## src/rtl/cam_sequencer_if.sv

```systemverilog
// Transaction-level I2C master bus between the camera sequencer and the I2C master.
`timescale 1ns/1ps
interface cam_sequencer_if;
  logic        m_start;
  logic [6:0]  m_addr;
  logic        m_rw;
  logic [4:0]  m_len;
  logic [15:0] m_wdata;
  logic        m_done;
  logic        m_nack;
  logic [7:0]  m_rdata;
  logic        m_rvalid;

  modport master (
    output m_start, m_addr, m_rw, m_len, m_wdata,
    input  m_done, m_nack, m_rdata, m_rvalid
  );

  modport slave (
    input  m_start, m_addr, m_rw, m_len, m_wdata,
    output m_done, m_nack, m_rdata, m_rvalid
  );
endinterface

```

## src/rtl/cam_sequencer.sv

```systemverilog
// IR camera sequencer: one-shot register init, then periodic pointer-write/16-byte-read
// polling with blob-1 decode, NACK backoff and a sticky fault after repeated failures.
`timescale 1ns/1ps
module cam_sequencer #(
  parameter logic [6:0]  DEV_ADDR    = 7'h58,
  parameter int unsigned GAP_CYCLES  = 16,
  parameter int unsigned POLL_CYCLES = 64,
  parameter int unsigned MAX_RETRY   = 3
) (
  input  logic       clk,
  input  logic       reset,
  input  logic       start,
  cam_sequencer_if.master bus,
  output logic [9:0] x,
  output logic [9:0] y,
  output logic [3:0] size,
  output logic       blob_seen,
  output logic       pos_valid,
  output logic       init_done,
  output logic       busy,
  output logic       fault,
  output logic       err_pulse
);

  localparam int unsigned MAXC = (GAP_CYCLES > POLL_CYCLES) ? GAP_CYCLES : POLL_CYCLES;
  localparam int unsigned TW   = $clog2(MAXC + 1);
  localparam int unsigned RW   = $clog2(MAX_RETRY + 2);
  localparam logic [TW-1:0] GAP_LOAD  = TW'(GAP_CYCLES - 1);
  localparam logic [TW-1:0] POLL_LOAD = TW'(POLL_CYCLES - 1);
  localparam logic [RW-1:0] RETRY_LIM = RW'(MAX_RETRY);
  localparam logic [RW-1:0] RETRY_SAT = RW'(MAX_RETRY + 1);

  typedef enum logic [3:0] {
    IDLE, INIT_ISSUE, INIT_WAIT, INIT_GAP, BACKOFF,
    PTR_ISSUE, PTR_WAIT, PTR_GAP, RD_ISSUE, RD_WAIT,
    PUBLISH, POLL_WAIT, FAULT
  } state_t;

  state_t          state_q, state_d;
  logic [2:0]      idx_q, idx_d;
  logic [RW-1:0]   retry_q, retry_d, retry_inc;
  logic [TW-1:0]   tmr_q, tmr_d;
  logic [4:0]      cnt_q, cnt_d, cnt_nxt;
  logic [7:0]      b1_q, b1_d, b2_q, b2_d, b3_q, b3_d;
  logic [9:0]      x_q, x_d, y_q, y_d;
  logic [3:0]      size_q, size_d;
  logic            init_done_q, init_done_d;

  function automatic logic [15:0] init_word(input logic [2:0] i);
    case (i)
      3'd0:    init_word = 16'h3001;
      3'd1:    init_word = 16'h3008;
      3'd2:    init_word = 16'h0690;
      3'd3:    init_word = 16'h08C0;
      3'd4:    init_word = 16'h1A40;
      default: init_word = 16'h3333;
    endcase
  endfunction

  always_ff @(posedge clk or posedge reset) begin
    if (reset) begin
      state_q     <= IDLE;
      idx_q       <= '0;
      retry_q     <= '0;
      tmr_q       <= '0;
      cnt_q       <= '0;
      b1_q        <= '0;
      b2_q        <= '0;
      b3_q        <= '0;
      x_q         <= '1;
      y_q         <= '1;
      size_q      <= '0;
      init_done_q <= 1'b0;
    end else begin
      state_q     <= state_d;
      idx_q       <= idx_d;
      retry_q     <= retry_d;
      tmr_q       <= tmr_d;
      cnt_q       <= cnt_d;
      b1_q        <= b1_d;
      b2_q        <= b2_d;
      b3_q        <= b3_d;
      x_q         <= x_d;
      y_q         <= y_d;
      size_q      <= size_d;
      init_done_q <= init_done_d;
    end
  end

  assign retry_inc = (retry_q == RETRY_SAT) ? retry_q : retry_q + RW'(1);

  always_comb begin
    state_d     = state_q;
    idx_d       = idx_q;
    retry_d     = retry_q;
    tmr_d       = tmr_q;
    cnt_d       = cnt_q;
    cnt_nxt     = cnt_q;
    b1_d        = b1_q;
    b2_d        = b2_q;
    b3_d        = b3_q;
    x_d         = x_q;
    y_d         = y_q;
    size_d      = size_q;
    init_done_d = init_done_q;
    err_pulse   = 1'b0;

    case (state_q)
      IDLE, FAULT: begin
        if (start) begin
          state_d     = INIT_ISSUE;
          idx_d       = '0;
          retry_d     = '0;
          init_done_d = 1'b0;
        end
      end
      INIT_ISSUE: state_d = INIT_WAIT;
      INIT_WAIT: begin
        if (bus.m_done) begin
          if (bus.m_nack) begin
            err_pulse = 1'b1;
            retry_d   = retry_inc;
            tmr_d     = POLL_LOAD;
            state_d   = BACKOFF;
          end else begin
            tmr_d   = GAP_LOAD;
            state_d = INIT_GAP;
          end
        end
      end
      INIT_GAP: begin
        if (tmr_q == '0) begin
          if (idx_q == 3'd5) begin
            init_done_d = 1'b1;
            retry_d     = '0;
            state_d     = PTR_ISSUE;
          end else begin
            idx_d   = idx_q + 3'd1;
            state_d = INIT_ISSUE;
          end
        end else begin
          tmr_d = tmr_q - TW'(1);
        end
      end
      BACKOFF: begin
        // Fault only once the retry budget has been exceeded, so MAX_RETRY
        // restarts are attempted before giving up.
        if (tmr_q == '0) begin
          init_done_d = 1'b0;
          if (retry_q > RETRY_LIM) begin
            state_d = FAULT;
          end else begin
            idx_d   = '0;
            state_d = INIT_ISSUE;
          end
        end else begin
          tmr_d = tmr_q - TW'(1);
        end
      end
      PTR_ISSUE: state_d = PTR_WAIT;
      PTR_WAIT: begin
        if (bus.m_done) begin
          if (bus.m_nack) begin
            err_pulse = 1'b1;
            retry_d   = retry_inc;
            tmr_d     = POLL_LOAD;
            state_d   = BACKOFF;
          end else begin
            tmr_d   = GAP_LOAD;
            state_d = PTR_GAP;
          end
        end
      end
      PTR_GAP: begin
        if (tmr_q == '0) state_d = RD_ISSUE;
        else             tmr_d   = tmr_q - TW'(1);
      end
      RD_ISSUE: begin
        cnt_d   = '0;
        state_d = RD_WAIT;
      end
      RD_WAIT: begin
        if (bus.m_rvalid) begin
          case (cnt_q)
            5'd1:    b1_d = bus.m_rdata;
            5'd2:    b2_d = bus.m_rdata;
            5'd3:    b3_d = bus.m_rdata;
            default: ;
          endcase
          if (cnt_q != 5'd16) cnt_nxt = cnt_q + 5'd1;
        end
        cnt_d = cnt_nxt;
        // A byte arriving with m_done is already counted in cnt_nxt.
        if (bus.m_done) begin
          if (bus.m_nack || (cnt_nxt != 5'd16)) begin
            err_pulse = 1'b1;
            retry_d   = retry_inc;
            tmr_d     = POLL_LOAD;
            state_d   = BACKOFF;
          end else begin
            x_d     = {b3_q[5:4], b1_q};
            y_d     = {b3_q[7:6], b2_q};
            size_d  = b3_q[3:0];
            state_d = PUBLISH;
          end
        end
      end
      PUBLISH: begin
        retry_d = '0;
        tmr_d   = POLL_LOAD;
        state_d = POLL_WAIT;
      end
      POLL_WAIT: begin
        if (tmr_q == '0) state_d = PTR_ISSUE;
        else             tmr_d   = tmr_q - TW'(1);
      end
      default: state_d = IDLE;
    endcase
  end

  always_comb begin
    bus.m_start = 1'b0;
    bus.m_rw    = 1'b0;
    bus.m_len   = '0;
    bus.m_wdata = '0;
    case (state_q)
      INIT_ISSUE, INIT_WAIT: begin
        bus.m_start = (state_q == INIT_ISSUE);
        bus.m_len   = 5'd2;
        bus.m_wdata = init_word(idx_q);
      end
      PTR_ISSUE, PTR_WAIT: begin
        bus.m_start = (state_q == PTR_ISSUE);
        bus.m_len   = 5'd1;
        bus.m_wdata = 16'h3600;
      end
      RD_ISSUE, RD_WAIT: begin
        bus.m_start = (state_q == RD_ISSUE);
        bus.m_rw    = 1'b1;
        bus.m_len   = 5'd16;
      end
      default: ;
    endcase
  end

  assign bus.m_addr = DEV_ADDR;
  assign x          = x_q;
  assign y          = y_q;
  assign size       = size_q;
  assign blob_seen  = !((x_q == 10'h3FF) && (y_q == 10'h3FF));
  assign pos_valid  = (state_q == PUBLISH);
  assign init_done  = init_done_q;
  assign busy       = (state_q != IDLE) && (state_q != FAULT);
  assign fault      = (state_q == FAULT);

endmodule

```

## src/flat_wrapper.sv

```systemverilog
// flat-port wrapper written by rule: the top's interface ports become plain ports
module cam_sequencer_flat 
#(
  parameter logic [6:0]  DEV_ADDR    = 7'h58,
  parameter int unsigned GAP_CYCLES  = 16,
  parameter int unsigned POLL_CYCLES = 64,
  parameter int unsigned MAX_RETRY   = 3
)
  (clk, reset, start, x, y, size, blob_seen, pos_valid, init_done, busy, fault, err_pulse, bus_m_start, bus_m_addr, bus_m_rw, bus_m_len, bus_m_wdata, bus_m_done, bus_m_nack, bus_m_rdata, bus_m_rvalid);
  cam_sequencer_if bus_i ();
  input  logic clk;
  input  logic reset;
  input  logic start;
  output logic [9:0] x;
  output logic [9:0] y;
  output logic [3:0] size;
  output logic blob_seen;
  output logic pos_valid;
  output logic init_done;
  output logic busy;
  output logic fault;
  output logic err_pulse;
  output wire logic [$bits(bus_i.m_start)-1:0] bus_m_start;
  output wire logic [$bits(bus_i.m_addr)-1:0] bus_m_addr;
  output wire logic [$bits(bus_i.m_rw)-1:0] bus_m_rw;
  output wire logic [$bits(bus_i.m_len)-1:0] bus_m_len;
  output wire logic [$bits(bus_i.m_wdata)-1:0] bus_m_wdata;
  input wire logic [$bits(bus_i.m_done)-1:0] bus_m_done;
  input wire logic [$bits(bus_i.m_nack)-1:0] bus_m_nack;
  input wire logic [$bits(bus_i.m_rdata)-1:0] bus_m_rdata;
  input wire logic [$bits(bus_i.m_rvalid)-1:0] bus_m_rvalid;
  assign bus_m_start = bus_i.m_start;
  assign bus_m_addr = bus_i.m_addr;
  assign bus_m_rw = bus_i.m_rw;
  assign bus_m_len = bus_i.m_len;
  assign bus_m_wdata = bus_i.m_wdata;
  assign bus_i.m_done = bus_m_done;
  assign bus_i.m_nack = bus_m_nack;
  assign bus_i.m_rdata = bus_m_rdata;
  assign bus_i.m_rvalid = bus_m_rvalid;
  cam_sequencer #(.DEV_ADDR(DEV_ADDR), .GAP_CYCLES(GAP_CYCLES), .POLL_CYCLES(POLL_CYCLES), .MAX_RETRY(MAX_RETRY)) u_core (.clk(clk), .reset(reset), .start(start), .bus(bus_i), .x(x), .y(y), .size(size), .blob_seen(blob_seen), .pos_valid(pos_valid), .init_done(init_done), .busy(busy), .fault(fault), .err_pulse(err_pulse));
endmodule
```

## config.mk

```make
export PLATFORM = ihp-sg13g2
export DESIGN_NAME = cam_sequencer_flat
export DESIGN_NICKNAME = d
export VERILOG_FILES = /design/src/rtl/cam_sequencer_if.sv /design/src/rtl/cam_sequencer.sv /design/src/flat_wrapper.sv
export SDC_FILE = /design/constraint.sdc
export NUM_CORES = 1
export LEC_CHECK = 0
export ABC_AREA = 0
export BUFFER_PORTS_ARGS = -buffer_cell sg13g2_buf_2
export CORE_MARGIN = 18
export CORE_UTILIZATION = 55
export DETAILED_ROUTE_END_ITERATION = 8
export PLACE_DENSITY = 0.86
export SLEW_MARGIN = 20
export SYNTH_ARGS = -nofsm -noshare
export SYNTH_HDL_FRONTEND = slang
export SYNTH_SLANG_ARGS = --single-unit
```

## constraint.sdc

```tcl
create_clock -name clk -period 2.8 [get_ports clk]
set_clock_uncertainty 0.2 [all_clocks]
set_input_delay 0.56 -clock clk [delete_from_list [all_inputs] [get_ports clk]]
set_output_delay 0.56 -clock clk [all_outputs]
set_load 0.02 [all_outputs]
```

==> results of run 1 <==
[routing by layer]
metal   track usage, %  vias up  routed length (µm)
Metal2            20.4     1511                6560
Metal3            13.0       73                5880
Metal4          0.0827        0                 378
Metal5               0        -                   0
Metal1               -     1694                   -
[kinds of logic (layout without fill, tap and decap cells)]
kind of cell,count (synthesis),after routing
xor gates and xnor gates,2,2
buffers and inverters,74,159
other,2,12
DFF,71,71
muxes,31,31
and+or+nand+nor,161,161
AOI/OAI and AO/OA,93,93
[worst max path at each step]
stage / start / end / slack, ps / depth (start not counted)
after detailed placement: bus_m_rvalid / u_core.y[5]$_DFFE_PP1P_ / 430 / 9
final: u_core.state_q[2]$_DFFE_PP0P_ / bus_m_wdata[10] / 550 / 5
after floorplan: reset / u_core.b1_q[0]$_DFFE_PP0P_ / 590 / 1
after global routing: u_core.state_q[0]$_DFFE_PP0P_ / bus_m_wdata[10] / 420 / 6
after CTS: u_core.state_q[0]$_DFFE_PP0P_ / bus_m_wdata[10] / 540 / 6
after global placement: bus_m_rvalid / u_core.y[9]$_DFFE_PP1P_ / 490 / 8
[report_power, final]
part / internal [µW] / switching [µW]
sequential: 1740 / 152
clock: 440 / 278
combinational: 469 / 629
[registers in the layout, summed over array words and instances (netlist names)]
signal	cells
u_core.b3_q	8
u_core.b2_q	8
u_core.init_done	1
u_core.b1_q	8
u_core.y	10
u_core.idx_q	3
u_core.cnt_q	5
u_core.retry_q	3
u_core.size	4
u_core.state_q	4
u_core.x	10
u_core.tmr_q	7
[tightest hold or removal path: stages (launching register included)]
cell and delay, ps:
dfrbpq_1 180, inv_1 30, a21oi_1 30
[cells in the final DEF, fill, tap and decap left out, drive strengths merged]
cell type and n:
nand3 6, tielo 9, buf 113, nand4 7, nor2 26, a221oi 5
nand3b 6, a22oi 6, nand2b 12, or3 4, nor2b 12, xnor2 2
o21ai 53, a21o 8, a21oi 21, tiehi 3, nor3 10, or4 5
dfrbpq 71, and4 1, mux2 31, or2 7, nand2 43, and2 9
and3 2, nor4 11, inv 46
[cell type report]
| cell class | count | area share (%) |
|---|---|---|
| multi-input combinational | 287 | 37.4 |
| timing repair buffer | 96 | 10.1 |
| clock inverter | 9 | 0.611 |
| inverter | 37 | 2.51 |
| clock buffer | 17 | 4.89 |
| sequential | 71 | 43.4 |
| tie | 12 | 1.09 |
[stage by stage]
stage                     instances  setup slack [ps]  hold WS (ps)
final                           529               551          78.1
after global placement          503               487          64.8
after global routing            529               423          96.7
after CTS                       529               545          78.9
after floorplan                 444               594          55.1
after detailed placement        503               434          71.8
==> summary.md, run 1 <==
| Metric | Value |
|---|---|
| Cell Area, Synth | a little over 7000 µm² |
| Initial core utilization | roughly 57% |
| CP max stage delay | between 200 and 300 ps |
| Most used DFF post-synth | dfrbpq_1 |
| Post-synth top area cell | dfrbpq_1 |
| GR Util All Layers | under 10% |
| Yosys top cell area share | 48.9% |
| # diodes | 0 |
| CTS tree | built |
| Hold-fix buffers, CTS | 0 |
| Design Power | between 3000 and 4000 µW |
| Synth top area cells | dfrbpq_1 (49%), mux2_1 (6.9%), o21ai_1 (6.8%) |
| Complex-gate fraction of the synthesized area | approximately 13% |
| Leak pwr | 0.319 µW |
| Global-route wire length before repair | 20.9 mm |
| Pins Over Slew Limit | 0 |
| Worst-Margin Slew | about 390 ps |
| # port buffers | a little over 60 |
| Post-synthesis simple-gate area fraction | a little over a fifth |
| Width of the chip | about 150 µm |
| Post-synthesis xor/xnor area fraction | less than 1% |
| Die area | between 20000 and 25000 µm² |
| Crit path DAT | 1490 ps |
| Final hold vios | 0 |
| Grt ovf | 0 |
| MaxCap Viol Count | 0 |
| Via/cell ratio | between 6 and 7 |
| Multi-input logic area | roughly 3000 µm² |
| Clock sinks | a little over 70 |
| Setup-failing EPs final | 0 |
| Buf/Inv on CP | 1 |
| Multiplexer area fraction after synthesis | about 8.0% |
| Final cycle utilization of the critical path | roughly four fifths |
| Pwr/cell area | 463 nW/µm² |
| Clk pin slew, worst setup/hold paths | about 30 ps |
| DRC Markers | 0 |
| VDD IR-drop max | about 4.1 mV |
| RR Startpoint | u_core.cnt_q[2]$_DFFE_PP0P_ |
| Core area | around 12000 µm² |
| Nets | between 500 and 600 |
| Top delay family on crit path | simple AND/OR/NAND/NOR gates |
| Reg2Reg Setup Slack | 740 ps |
| Ratio of cells with drive above 1 in the final layout | a little under a fifth |
| DR WL/cell | around 24 µm |
| Largest net degree at the start of global routing | 17 |
| Post-CTS setup buffer count | 0 |
| Setup TNS | 0 ps |
| Mapped Cells | around 430 |
| CP Cell Sequence | nor2_1 > nand2b_1 > nor2_1 > a21o_1 > buf_2 |
| RSZ-0062 raised after global routing | no |
| Reg2reg path depth | 8 |
| Filler Cell Count | 623 |
| Crit-path max FO | 8 |
| Tap Count | 0 |
| Failing checks | fanout limit |
| Main combinational cell family by area after synthesis | simple AND/OR/NAND/NOR gates |
| Ys Warns | 1 |
| Critical path's most frequent cell | nor2_1 |
| Worst EP required | 2040 ps |
| Final ANT Viol Nets | 0 |
| # IOs | 74 |
| Initial antenna violation count | 0 |
| Post-DP Area | 7580 µm² |
| CTS Buffer Depth | 2 |
| Cell variety after synth | 37 |
| Top-count cell post-synth | dfrbpq_1 |
| Seq cells post-synth | a little over 70 |
| Die height | roughly 150 µm |
| R2r endpoint | u_core.y[4]$_DFFE_PP1P_ |
| Top post-synthesis cells by count | dfrbpq_1 (71), o21ai_1 (53), inv_1 (37), nand2_1 (37), mux2_1 (27) |
| CP max stage cell | nor2_1 |
| H-tree Lvls | 4 |
| Area grow syn2layout | 12.8% |
| Max-fanout violation count | 1 |
| Placer Congestion | 0.527 |
| Post-route cell area | ~8000 µm² |
| FF/Latch Area | 3480 µm² |
| CP Capture Type | primary output |
| Hold path start | u_core.tmr_q[6]$_DFFE_PP0P_ |
| CP Launch Type | register |
| FMAX | 445 MHz |
| Root Buffer | buf_4 |
| Worst slew margin | between 80% and 90% |
| Vias in the first global route | ~3400 |
| Post-synthesis sequential area ratio | between 40% and 50% |
| Setup CP Type | reg2out |
| Hold endpoint | u_core.tmr_q[6]$_DFFE_PP0P_ |
| Fin crit period | between 2000 and 2500 ps |
| Avg Cell Area, Syn | ~16 µm² |
| Post-detail-place hpwl | 9.92 mm |
| Detailed-router iteration count before antenna repair | 4 |
| Status | finished with violations |
| Row count | 29 |
| Hold Crit Class | reg2reg |
| Routed WL | 12.8 mm |
| Vias | ~3300 |
| DRT iter0 DRCs | approximately 180 |
| Fin util | approximately 65% |
| Skew-Pair Late Insertion Delay | between 300 and 400 ps |
| Hold Crit Depth | 2 |
| PostCTS Resize Cnt | 0 |
| TritonCTS buffer count | 17 |
No activity file was read; power rests on OpenSTA's default activity.
==> run 2, diff against run 1 <==
Clock period 2.8 ns to 2.32 ns, I/O delays scaled along.
==> run 2 against run 1 <==
The flow still finishes with violations (fanout limit); cell area rose by 0.41%; utilization rose by 0.26 points; combinational power rose by 22%; routed wire length rose by 1.8%; first-iteration DRC count rose by 41%; hold slack got worse by 2.4 ps; sequential power rose by 21%; clock power rose by 20%; global-route usage rose by 0.19 points; sequential cell count did not move; power rose by 21%; critical path type unchanged; critical endpoint is now err_pulse; largest power group unchanged.
==> summary.md, run 2 (synthesis gave the netlist of run 1 again) <==
| Metric | Value |
|---|---|
| Global-route wire length before repair | 21.4 mm (+2.4%) |
| Width of the chip | 150 µm (unchanged) |
| Multi-input logic area | 3000 µm² (unchanged) |
| Fin crit period | between 2000 and 2500 ps |
| CTS Buffer Depth | 2 (unchanged) |
| Pre-CTS WS | 210 ps (-224 ps) |
| Initial core utilization | 57.3% (unchanged) |
| Post-DP Area | 7610 µm² (+0.43%) |
| Top Metal Used | Metal4 |
| Post-CTS setup buffer count | 0 (unchanged) |
| Setup WS post-layout | 178 ps (-373 ps) |
| Routed WL | 13.0 mm (+1.8%) |
| Final cycle utilization of the critical path | around 92% |
| Status | finished with violations |
| Die height | 150 µm (unchanged) |
| Inst Count DP | 504 (+0.20%) |
| Worst-Margin Slew | 377 ps (-13.4 ps) |
| Final ANT Viol Nets | 0 (unchanged) |
| Worst slew margin | 85.0% (+0.53 points) |
| Initial antenna violation count | 0 (unchanged) |
| Via/cell ratio | 6.32 (+2.0%) |
| Most frequent cells in the layout | dfrbpq_1 (71), buf_2 (64), o21ai_1 (53), inv_1 (46), nand2_1 (37) |
| Post-route cell area | 8050 µm² (+0.41%) |
| Clk pin slew, worst setup/hold paths | 30 ps (about the same) |
| CTS tree | built |
| Tap Count | 0 (unchanged) |
| Setup-failing EPs final | 0 (unchanged) |
| Core area | 12400 µm² (unchanged) |
| Filler Cell Count | 621 (-0.32%) |
| Hold Crit Class | reg2reg |
| # diodes | 0 (unchanged) |
| Leak pwr | 0.320 µW (+0.18%) |
| Final hold vios | 0 (unchanged) |
| CP Cell Sequence | buf_1 > nor2b_2 > and2_1 > o21ai_1 > a21oi_1 > buf_2 |
| H-tree Lvls | 4 (unchanged) |
| Worst EP required | 1660 ps (-380 ps) |
| DRC Markers | 0 (unchanged) |
| Hold WS | 75.7 ps (-2.40 ps) |
| Detailed-router iteration count before antenna repair | 4 (unchanged) |
| MaxCap Viol Count | 0 (unchanged) |
| Vias | 3349 (+2.2%) |
| VDD IR-drop max | 4.22 mV (+1.7%) |
| Failing checks | fanout limit |
| CP max stage cell | dfrbpq_1 |
| Skew-Pair Late Insertion Delay | 330 ps (about the same) |
| Hold-fix buffers, CTS | 0 (unchanged) |
| Grt ovf | 0 (unchanged) |
| Pwr/cell area | 557 nW/µm² (+20%) |
| DR WL/cell | 24.6 µm (+1.6%) |
| Die area | 22400 µm² (unchanged) |
| Area grow syn2layout | 13.2% |
| Commonest non-fill, non-tap cell in the layout | dfrbpq_1 |
| CP Launch Type | register |
| PostCTS Resize Cnt | 0 (unchanged) |
| GR Util All Layers | 8.36% (+0.19 points) |
| Pins Over Slew Limit | 0 (unchanged) |
| Reg2reg path depth | 8 (unchanged) |
| RSZ-0062 raised after global routing | no |
| Largest net degree at the start of global routing | 17 (unchanged) |
| CP max stage delay | 260 ps (about the same) |
| Setup CP Type | reg2out |
| Clock sinks | 71 (unchanged) |
| CP Capture Type | primary output |
| Crit path DAT | 1480 ps (about the same) |
| Placer Congestion | 0.522 (-0.97%) |
| TritonCTS buffer count | 17 (unchanged) |
| Metal3 wire length | 6.00 mm (+2.0%) |
| Setup TNS | 0 ps (unchanged) |
| Row count | 29 (unchanged) |
| FF/Latch Area | 3480 µm² (unchanged) |
| Hold Crit Depth | 1 (-1) |
| DRT iter0 DRCs | 258 (+41%) |
| Ratio of cells with drive above 1 in the final layout | 18.9% (+0.53 points) |
| Wl on Metal2 | 6.65 mm (+1.4%) |
| FMAX | ~470 MHz |
| Crit-path max FO | 7 (-1) |
| Root Buffer | buf_4 |
| Nets | 537 (+0.19%) |
| Layout Cells excl Fill | 530 (+0.19%) |
| # port buffers | 61 (unchanged) |
| # IOs | 74 (unchanged) |
| Reg2Reg Setup Slack | 420 ps (-320 ps) |
| Post-detail-place hpwl | 10.3 mm (+4.1%) |
| Max-fanout violation count | 1 (unchanged) |
| Vias in the first global route | 3338 (-1.0%) |
| Metal4 WL | 395 µm (+4.5%) |
==> run 2: final cells by class <==
class                      instances  share of cell area (%)
sequential                        71                    43.2
multi-input combinational        287                    37.3
clock buffer                      17                    4.87
tie                               12                    1.08
timing repair buffer              97                    10.5
clock inverter                     9                   0.608
inverter                          37                    2.50
==> run 2: stage by stage <==
step,power [µW],util [%]
after floorplan,3290,-
after global placement,3560,61.3
after detailed placement,3620,61.3
after CTS,4490,64.9
after global routing,4730,64.9
final,4490,64.9
==> run 2: final timing paths <==
path                                            endpoint                          start
max                                            err_pulse  u_core.state_q[0]$_DFFE_PP0P_
min                              u_core.x[9]$_DFFE_PP1P_     u_core.b3_q[5]$_DFFE_PP0P_
max reg2reg                u_core.retry_q[2]$_DFFE_PP0P_  u_core.state_q[0]$_DFFE_PP0P_
min reg2reg                      u_core.x[9]$_DFFE_PP1P_     u_core.b3_q[5]$_DFFE_PP0P_
max in group asynchronous        u_core.y[6]$_DFFE_PP1P_                          reset
min in group asynchronous     u_core.b2_q[3]$_DFFE_PP0P_                          reset
==> run 2: layer usage <==
| metal | up-vias | global-route usage, % |
|---|---|---|
| Metal5 | - | 0 |
| Metal1 | 1702 | - |
| Metal3 | 88 | 13.0 |
| Metal4 | 0 | 0 |
| Metal2 | 1559 | 21.4 |
==> run 2: critical path, delay by kind of cell, from the launching register on <==
kind / cells / cell delay, ps
AOI/OAI and AO/OA: 2 / 200
and+or+nand+nor: 2 / 410
DFF: 1 / 260
buffers and inverters: 2 / 290
==> run 2: where the power goes <==
| group | total, µW | internal, µW | switching [µW] |
|---|---|---|---|
| sequential | 2290 | 2100 | 184 |
| combinational | 1340 | 567 | 772 |
| clock | 861 | 531 | 330 |
| total | 4490 | 3200 | 1290 |
==> run 3, diff against run 2 <==
Settings changed: MAX_ROUTING_LAYER from default to Metal4.
==> run 3 against run 2 <==
The run still ends with fanout limit unresolved; highest routed layer unchanged; sequential share of layout area stayed put; global-route usage is 3.2 points higher; worst setup slack better by 4.1 ps; largest cell class unchanged; critical path type unchanged; utilization stayed put; first-iteration DRC count is 0.39% lower; register-to-register slack better by 20 ps; power hardly changed; via count is 0.66% lower.
==> summary.md, run 3 (synthesis gave the netlist of run 1 again) <==
| Metric | Value |
|---|---|
| Routed WL | 13.0 mm (-0.21%) |
| Initial antenna violation count | 0 (unchanged) |
| CTS tree | built |
| Metal4 WL | 420 µm (+6.3%) |
| Width of the chip | 150 µm (unchanged) |
| VDD IR-drop max | 4.21 mV (-0.24%) |
| FMAX | 468 MHz (+0.19%) |
| Multi-input logic area | 3000 µm² (unchanged) |
| Hold-fix buffers, CTS | 0 (unchanged) |
| Crit path DAT | 1470 ps (about the same) |
| Status | finished with violations |
| Worst-Margin Slew | 374 ps (-2.19 ps) |
| Vias in the first global route | 3363 (+0.75%) |
| FF/Latch Area | 3480 µm² (unchanged) |
| H-tree Lvls | 4 (unchanged) |
| Hold WS | 77.3 ps (+1.63 ps) |
| R2r endpoint | u_core.retry_q[2]$_DFFE_PP0P_ |
| Setup-failing EPs final | 0 (unchanged) |
| Layout Cells excl Fill | 530 (unchanged) |
| Crit-path max FO | 7 (unchanged) |
| CP max stage cell | dfrbpq_1 |
| Largest net degree at the start of global routing | 17 (unchanged) |
| GR Util All Layers | 11.6% (+3.2 points) |
| Setup CP Type | reg2out |
| # port buffers | 61 (unchanged) |
| Vias | 3327 (-0.66%) |
| Most frequent cells in the layout | dfrbpq_1 (71), buf_2 (64), o21ai_1 (53), inv_1 (46), nand2_1 (37) |
| Global-route wire length before repair | 21.5 mm (+0.47%) |
| DRC Markers | 0 (unchanged) |
| Wl on Metal2 | 6.66 mm (about the same) |
| CP Cell Sequence | buf_1 > nor2b_2 > and2_1 > o21ai_1 > a21oi_1 > buf_2 |
| Max-fanout violation count | 1 (unchanged) |
| Placer Congestion | 0.654 (+25%) |
| DR WL/cell | 24.6 µm (-0.21%) |
| DRT iter0 DRCs | 257 (-0.39%) |
| Tap Count | 0 (unchanged) |
| Critical Path Sink | err_pulse |
| Worst slew margin | 85.1% (+0.087 points) |
| Core area | 12400 µm² (unchanged) |
| Leak pwr | 0.320 µW (unchanged) |
| Ratio of cells with drive above 1 in the final layout | 18.9% (unchanged) |
| CP Launch Type | register |
| TritonCTS buffer count | 17 (unchanged) |
| CP max stage delay | 260 ps (about the same) |
| Worst EP required | 1660 ps (about the same) |
| Final ANT Viol Nets | 0 (unchanged) |
| Skew-Pair Late Insertion Delay | 340 ps (about the same) |
| RR Startpoint | u_core.state_q[0]$_DFFE_PP0P_ |
| CTS Buffer Depth | 2 (unchanged) |
| Detailed-router iteration count before antenna repair | 4 (unchanged) |
| Reg2reg path depth | 8 (unchanged) |
| Filler Cell Count | 621 (unchanged) |
| Post-route cell area | 8050 µm² (unchanged) |
| Root Buffer | buf_4 |
| RSZ-0062 raised after global routing | no |
| CP Capture Type | primary output |
| Post-DP Area | 7610 µm² (unchanged) |
| Clock sinks | 71 (unchanged) |
| Fin crit period | 2140 ps (-4.09 ps) |
| Grt ovf | 0 (unchanged) |
| Reg2Reg Setup Slack | 440 ps (+20 ps) |
| Hold Crit Class | reg2reg |
| # IOs | 74 (unchanged) |
| Commonest non-fill, non-tap cell in the layout | dfrbpq_1 |
| Post-detail-place hpwl | 10.3 mm (unchanged) |
| Setup TNS | 0 ps (unchanged) |
| Die height | 150 µm (unchanged) |
| Pwr/cell area | 557 nW/µm² (about the same) |
| Area grow syn2layout | 13.2% (unchanged) |
| Final cycle utilization of the critical path | 92.1% (-0.18 points) |
| PostCTS Resize Cnt | 0 (unchanged) |
| Inst Count DP | 504 (unchanged) |
| Clk pin slew, worst setup/hold paths | 30 ps (about the same) |
| Via/cell ratio | 6.28 (-0.66%) |
| MaxCap Viol Count | 0 (unchanged) |
| Failing checks | fanout limit |
| Final hold vios | 0 (unchanged) |
| Pins Over Slew Limit | 0 (unchanged) |
| Row count | 29 (unchanged) |
| Post-CTS setup buffer count | 0 (unchanged) |
| Worst Setup SP | u_core.state_q[0]$_DFFE_PP0P_ |
| Die area | 22400 µm² (unchanged) |
| Metal3 wire length | 5.94 mm (-0.88%) |
| Initial core utilization | 57.3% (unchanged) |
| Nets | 537 (unchanged) |
| # diodes | 0 (unchanged) |
-- run 3: cell counts in the layout (fill, tap and decap cells not counted) --
No cell type changed its count.
-- run 3: through the flow --
step | util (%) | setup slack [ps] | power (µW)
6_report | 64.9 | 182 | 4490
5_1_grt | 64.9 | 90.5 | 4730
4_1_cts | 64.9 | 187 | 4490
3_5_place_dp | 61.3 | 210 | 3620
3_3_place_gp | 61.3 | 252 | 3560
2_1_floorplan | - | 210 | 3290
-- run 3: routing by layer --
metal / track usage [%] / vias to the layer above / part of all wire (%)
Metal1: - / 1703 / -
Metal2: 21.5 / 1544 / 51
Metal3: 12.8 / 80 / 46
Metal4: 0 / 0 / 3.2
Metal5: - / - / 0
-- run 3: power breakdown --
group | switching (µW) | internal, µW | total [µW]
Combinational | 769 | 567 | 1340
Sequential | 182 | 2100 | 2290
Clock | 331 | 531 | 863
-- run 3: final cells by class --
class                   instances  share of cell area [%]
multi-input cells             287                    37.3
tie cells                      12                    1.08
flip-flops and latches         71                    43.2
clock inverters                 9                   0.608
clock buffers                  17                    4.87
repair buffers                 97                    10.5
inverters                      37                    2.50
-- run 3: how the worst min path moves through the flow --
stage                                     start                     endpoint  cells past startpoint  slack (ps)
floorplan           u_core.tmr_q[6]$_DFFE_PP0P_  u_core.tmr_q[6]$_DFFE_PP0P_                      2          60
global placement     u_core.b3_q[5]$_DFFE_PP0P_      u_core.x[9]$_DFFE_PP1P_                      1          70
detailed placement  u_core.tmr_q[6]$_DFFE_PP0P_  u_core.tmr_q[6]$_DFFE_PP0P_                      2          70
CTS                  u_core.b3_q[5]$_DFFE_PP0P_      u_core.x[9]$_DFFE_PP1P_                      1          70
global route         u_core.b3_q[5]$_DFFE_PP0P_      u_core.x[9]$_DFFE_PP1P_                      1          90
finish               u_core.b3_q[5]$_DFFE_PP0P_      u_core.x[9]$_DFFE_PP1P_                      1          80
-- run 3: critical path: cells and delay by family, from the launching register on --
kind	cells	cell delay (ps)
AO/OA/AOI/OAI	2	190
buffers and inverters	2	290
flip-flops	1	260
AND/OR/NAND/NOR	2	410
